## src/rtl/mul_shift_add_64.sv

```systemverilog
// Sequential unsigned radix-2 shift-and-add multiplier: full 2*WIDTH-bit product
// of two WIDTH-bit operands, fixed WIDTH+1 cycle latency, start/done handshake.

module mul_shift_add_64_fa (
  input  logic x,
  input  logic y,
  input  logic ci,
  output logic s,
  output logic co
);
  assign s  = x ^ y ^ ci;
  assign co = (x & y) | (ci & (x ^ y));
endmodule

// Ripple-carry adder; the top stage produces only a sum bit because the carry-out
// is discarded by every user of this adder.
module mul_shift_add_64_rca #(
  parameter int W = 128
) (
  input  logic [W-1:0] x,
  input  logic [W-1:0] y,
  input  logic         ci,
  output logic [W-1:0] s
);
  logic [W-1:0] c;

  assign c[0] = ci;

  for (genvar i = 0; i < W - 1; i++) begin : g_fa
    mul_shift_add_64_fa u_fa (
      .x  (x[i]),
      .y  (y[i]),
      .ci (c[i]),
      .s  (s[i]),
      .co (c[i+1])
    );
  end

  assign s[W-1] = x[W-1] ^ y[W-1] ^ c[W-1];
endmodule

// Handshake: start is honoured only in IDLE, on the rising edge where it is high.
// busy is high in RUN and DONE; done is a one-cycle pulse in DONE, at which point
// product already holds the new result. product is otherwise held.
module mul_shift_add_64 #(
  parameter int WIDTH = 64,
  parameter int CNT_W = 7
) (
  input  logic               clk,
  input  logic               rst_n,
  input  logic               start,
  input  logic [WIDTH-1:0]   a,
  input  logic [WIDTH-1:0]   b,
  output logic               busy,
  output logic               done,
  output logic [2*WIDTH-1:0] product
);
  typedef enum logic [1:0] {
    IDLE = 2'd0,
    RUN  = 2'd1,
    DONE = 2'd2
  } state_t;

  state_t               state;
  state_t               state_next;
  logic [2*WIDTH-1:0]   acc;
  logic [2*WIDTH-1:0]   mcand;
  logic [WIDTH-1:0]     mplier;
  logic [CNT_W-1:0]     count;
  logic [2*WIDTH-1:0]   addend;
  logic [2*WIDTH-1:0]   sum;
  logic                 last_iter;

  assign addend    = mplier[0] ? mcand : '0;
  assign last_iter = (count == CNT_W'(WIDTH - 1));

  mul_shift_add_64_rca #(.W(2 * WIDTH)) u_add (
    .x  (acc),
    .y  (addend),
    .ci (1'b0),
    .s  (sum)
  );

  always_ff @(posedge clk or negedge rst_n) begin
    if (!rst_n) begin
      state <= IDLE;
    end else begin
      state <= state_next;
    end
  end

  always_comb begin
    state_next = state;
    case (state)
      IDLE:    if (start) state_next = RUN;
      RUN:     if (last_iter) state_next = DONE;
      DONE:    state_next = IDLE;
      default: state_next = IDLE;
    endcase
  end

  always_comb begin
    busy = 1'b0;
    done = 1'b0;
    case (state)
      RUN:  busy = 1'b1;
      DONE: begin
        busy = 1'b1;
        done = 1'b1;
      end
      default: ;
    endcase
  end

  // No early exit when mplier runs out of ones: latency stays data-independent.
  always_ff @(posedge clk or negedge rst_n) begin
    if (!rst_n) begin
      acc     <= '0;
      mcand   <= '0;
      mplier  <= '0;
      count   <= '0;
      product <= '0;
    end else begin
      case (state)
        IDLE: begin
          if (start) begin
            acc    <= '0;
            mcand  <= {{WIDTH{1'b0}}, a};
            mplier <= b;
            count  <= '0;
          end
        end
        RUN: begin
          acc    <= sum;
          mcand  <= mcand << 1;
          mplier <= mplier >> 1;
          count  <= count + CNT_W'(1);
          if (last_iter) product <= sum;
        end
        default: ;
      endcase
    end
  end
endmodule

```

## config.mk

```make
export PLATFORM = asap7
export DESIGN_NAME = mul_shift_add_64
export DESIGN_NICKNAME = d
export VERILOG_FILES = /design/src/rtl/mul_shift_add_64.sv
export SDC_FILE = /design/constraint.sdc
export NUM_CORES = 1
export LEC_CHECK = 0
export CAP_MARGIN = 40
export CORE_MARGIN = 1
export CORE_UTILIZATION = 50
export CORNER = TC
export DETAILED_ROUTE_END_ITERATION = 16
export DONT_BUFFER_PORTS = 1
export PLACE_DENSITY_LB_ADDON = 0.08
export SYNTH_ARGS = -nofsm -noshare
export SYNTH_HDL_FRONTEND = slang
export SYNTH_SLANG_ARGS = --single-unit
```

## constraint.sdc

```tcl
# times in ps, capacitances in fF
create_clock -name clk -period 9000 [get_ports clk]
set_clock_uncertainty 15 [all_clocks]
set_input_delay 1350 -clock clk [delete_from_list [all_inputs] [get_ports clk]]
set_output_delay 1350 -clock clk [all_outputs]
set_load 5 [all_outputs]
```

==> summary.md <==
| Metric | Value |
|---|---|
| DIE AREA | 806 um^2 |
| Failing checks | slew limit |
| Warning count from the yosys run | 1 |
| Ant diodes | 0 |
| Worst Max-Slew Pin Slew | 404 ps |
| Longest Clk Path Bufs | 3 |
| Syn Inst Count | 2271 |
| Via density | 7.44 |
| Clk Latency, worst-skew pair | 103 ps |
| Port Buf Inserts | 0 |
| Post-route ant nets | 0 |
| Largest family of logic cells by synthesized area | compound AO/OA/AOI/OAI gates |
| Via count | 21500 |
| Routability Congestion | 0.563 |
| Pre-CTS WS | 2833 ps |
| Leak | 228 nW |
| Final wirelength | 6.76 mm |
| Status | finished with violations |
| Register-to-Register Path Depth | 258 |
| FF-to-FF Start | mplier[0] |
| H-tree Lvls | 1 |
| Post-synthesis compound-gate area fraction | 0.214 |
| Slew Limit Fails | 95 |
| Slowest-stage cell, CP | DFFASRHQNx1 |
| Final Critical Period | 6110 ps |
| Initial Util | 0.504 |
| CTS Hold Buffers Added | 0 |
| PostCTS Resize Cnt | 0 |
| TritonCTS clock tree | done |
| Final setup fails | 0 |
| Cell Pwr Density | 921 nW/um^2 |
| Synth Register Bits | 457 |
| XOR/XNOR Fraction of Synth Area | 0.000921 |
| Synthesized area per cell | 0.153 um^2 |
| Hold Path Depth | 1 |
| Critical path launch point type | flip-flop |
| Hold Violations, Final | 0 |
| Crit. End Element | flip-flop |
| Die Y | 28.4 um |
| Peak Freq | 164 MHz |
| # rows | 97 |
| Overflow after GRT | 0 |
| Final period util | 0.679 |
| Post-synth cell types | 31 |
| Post-DP HPWL | 4.47 mm |
| Final TNS setup | 0 ps |
| Clock root buffer | BUFx8 |
| Layout Nets | 2881 |
| Remaining DRCs | 0 |
| Die width | 28.4 um |
| WS Path Type | reg2reg |
| TritonRoute pass-1 iters | 4 |
| Critical Path AT | 6169 ps |
| Num CTS Buffers | 26 |
| DR WL/cell | 2.34 um |
| Post-CTS Setup Repair Bufs | 0 |
| Iter 0 DRT Violations | 657 |
| Slew HR | -0.264 |
| Crit Path Max Fanout | 30 |
| Tot GR Track Use | 0.102 |
| First-pass GRT wire length | 10.9 mm |
| Fillers | 3607 |
| Reg2Reg Setup Slack | 2890 ps |
| Worst setup path endpoint | product[127] |
| Share of cells above drive strength 1 | 0.0893 |
| Layout Area Growth over Synthesis | 9.02% |
| Clk pin slew, worst setup/hold paths | 19 ps |
| Max IR drop VDD | 0.309 mV |
| RSZ-0062 raised after global routing | no |
| CP max stage delay | 59 ps |
| Critical Path RT | 9059 ps |
| Max cap viols | 0 |
| Sequential fraction of the synthesis area | 0.498 |
| Simple-gate share of the synthesized area | 0.102 |
| Post-synthesis adder-cell area fraction | 0.0739 |
| Largest net degree at the start of global routing | 225 |
| Total clock sinks | 457 |
| Post-route setup slack | 2890 ps |
| Reg2reg end | product[127] |
| Io pins | 261 |
| Core area | 690 um^2 |
| Vias in the first global route | 20300 |
| Area of the mapped netlist | 348 um^2 |
| Hold crit path type | reg2reg |
| CP startpoint | mplier[0] |
## area by class of cell
class,instances,area (um^2),share of cell area
multi-input combinational,1123,136,0.359
sequential,457,173,0.457
tap,243,7.09,0.0187
clock buffer,38,10.0,0.0265
timing repair buffer,41,9.48,0.0250
clock inverter,10,0.816,0.00215
tie,457,20.0,0.0527
inverter,518,22.7,0.0598
## synthesized netlist by cell type, drive strengths merged
master	instances	share of area
AOI21	253	0.085
OR3	130	0.033
BUF	172	0.046
INV	518	0.065
XOR2	1	0.00046
OA211	126	0.042
OA21	7	0.0021
OR4	3	0.00088
DFFASRHQN	457	0.50
AND4	1	0.00029
TIEHI	1	0.00013
NAND2	4	0.0012
NOR3	1	0.00046
OAI22	192	0.080
AND5	1	0.00084
AND2	4	0.0010
OR2	3	0.00075
FA	126	0.074
AND3	127	0.032
AO32	3	0.0010
XNOR2	1	0.00046
OAI21	4	0.0013
AO21	5	0.0013
AO22	2	0.00075
NOR2	129	0.032
## sequential cells by signal (all words and copies together), names as in the netlist
name / count
mcand: 128
acc: 128
product: 128
state: 2
mplier: 64
count: 7
## power by group
group	switching (mW)	internal [mW]
Combinational	0.101	0.0712
Sequential	0.0280	0.103
Clock	0.0216	0.0238
## critical path, delay by kind of cell, from the launching register on
family | cells | cell delay [ps]
simple gates | 2 | 55
compound gates | 1 | 13
fa+ha+maj | 126 | 3276
xor+xnor | 2 | 66
buf+inv | 127 | 2576
flops | 1 | 59
## worst min path at each step
stage / startpoint / to / slack [ps]
after floorplan: mplier[10] / mplier[10] / 41
after global placement: acc[93] / acc[93] / 42
after detailed placement: acc[32] / acc[32] / 42
after CTS: mcand[78] / mcand[79] / 38
after global routing: mcand[78] / mcand[79] / 40
final: mcand[78] / mcand[79] / 37
## metrics by stage
stage / std cells / hold WS [ps] / total power, mW / instance area, um^2 / util
final: 2887 / 37.2 / 0.349 / 379 / 0.550
after floorplan: 2727 / 40.8 / 0.288 / 368 / -
after CTS: 2881 / 37.6 / 0.351 / 377 / 0.546
after global placement: 2823 / 42.0 / 0.301 / 362 / 0.525
after detailed placement: 2833 / 42.1 / 0.305 / 366 / 0.531
after global routing: 2887 / 39.7 / 0.363 / 379 / 0.550
## per-layer routing
layer,global-route usage,routed length [um],vias up
M1,-,-,7326
M2,0.253,2560,12800
M3,0.204,3360,1193
M4,0.0269,659,181
M5,0.0165,183,0
M6,0,0,0
M7,0,0,-
## kinds of logic after synthesis
family / Yosys count
buf+inv: 690
flops: 457
xor+xnor: 2
other cells: 1
simple gates: 403
fa+ha+maj: 126
compound gates: 592
## cell usage in the layout, fill, tap and decap left out
master,netlist,layout
FAx1,126,126
INVx3,0,7
OA211x2,126,126
INVx2,1,1
AO32x1,3,3
DFFASRHQNx1,457,457
INVx4,0,3
INVx1,517,516
XOR2x2,1,1
AND3x1,127,127
OR4x1,3,3
OR3x1,130,130
BUFx10,0,9
BUFx8,0,4
NAND2x1,3,3
NOR3x1,1,1
OR2x2,3,3
TIEHIx1,1,457
NOR2x1,129,129
BUFx24,0,12
AO22x1,2,2
XNOR2x2,1,1
NAND2x2,1,1
BUFx3,20,17
BUFx16f,0,29
AO21x2,0,1
INVx6,0,1
AND2x2,4,4
AOI21x1,253,253
AND5x2,1,1
AND4x1,1,1
AO21x1,5,4
OAI21x1,4,4
OA21x2,7,7
BUFx6f,14,5
BUFx2,125,3
OAI22x1,192,192
(Power assumes the default switching activity.)
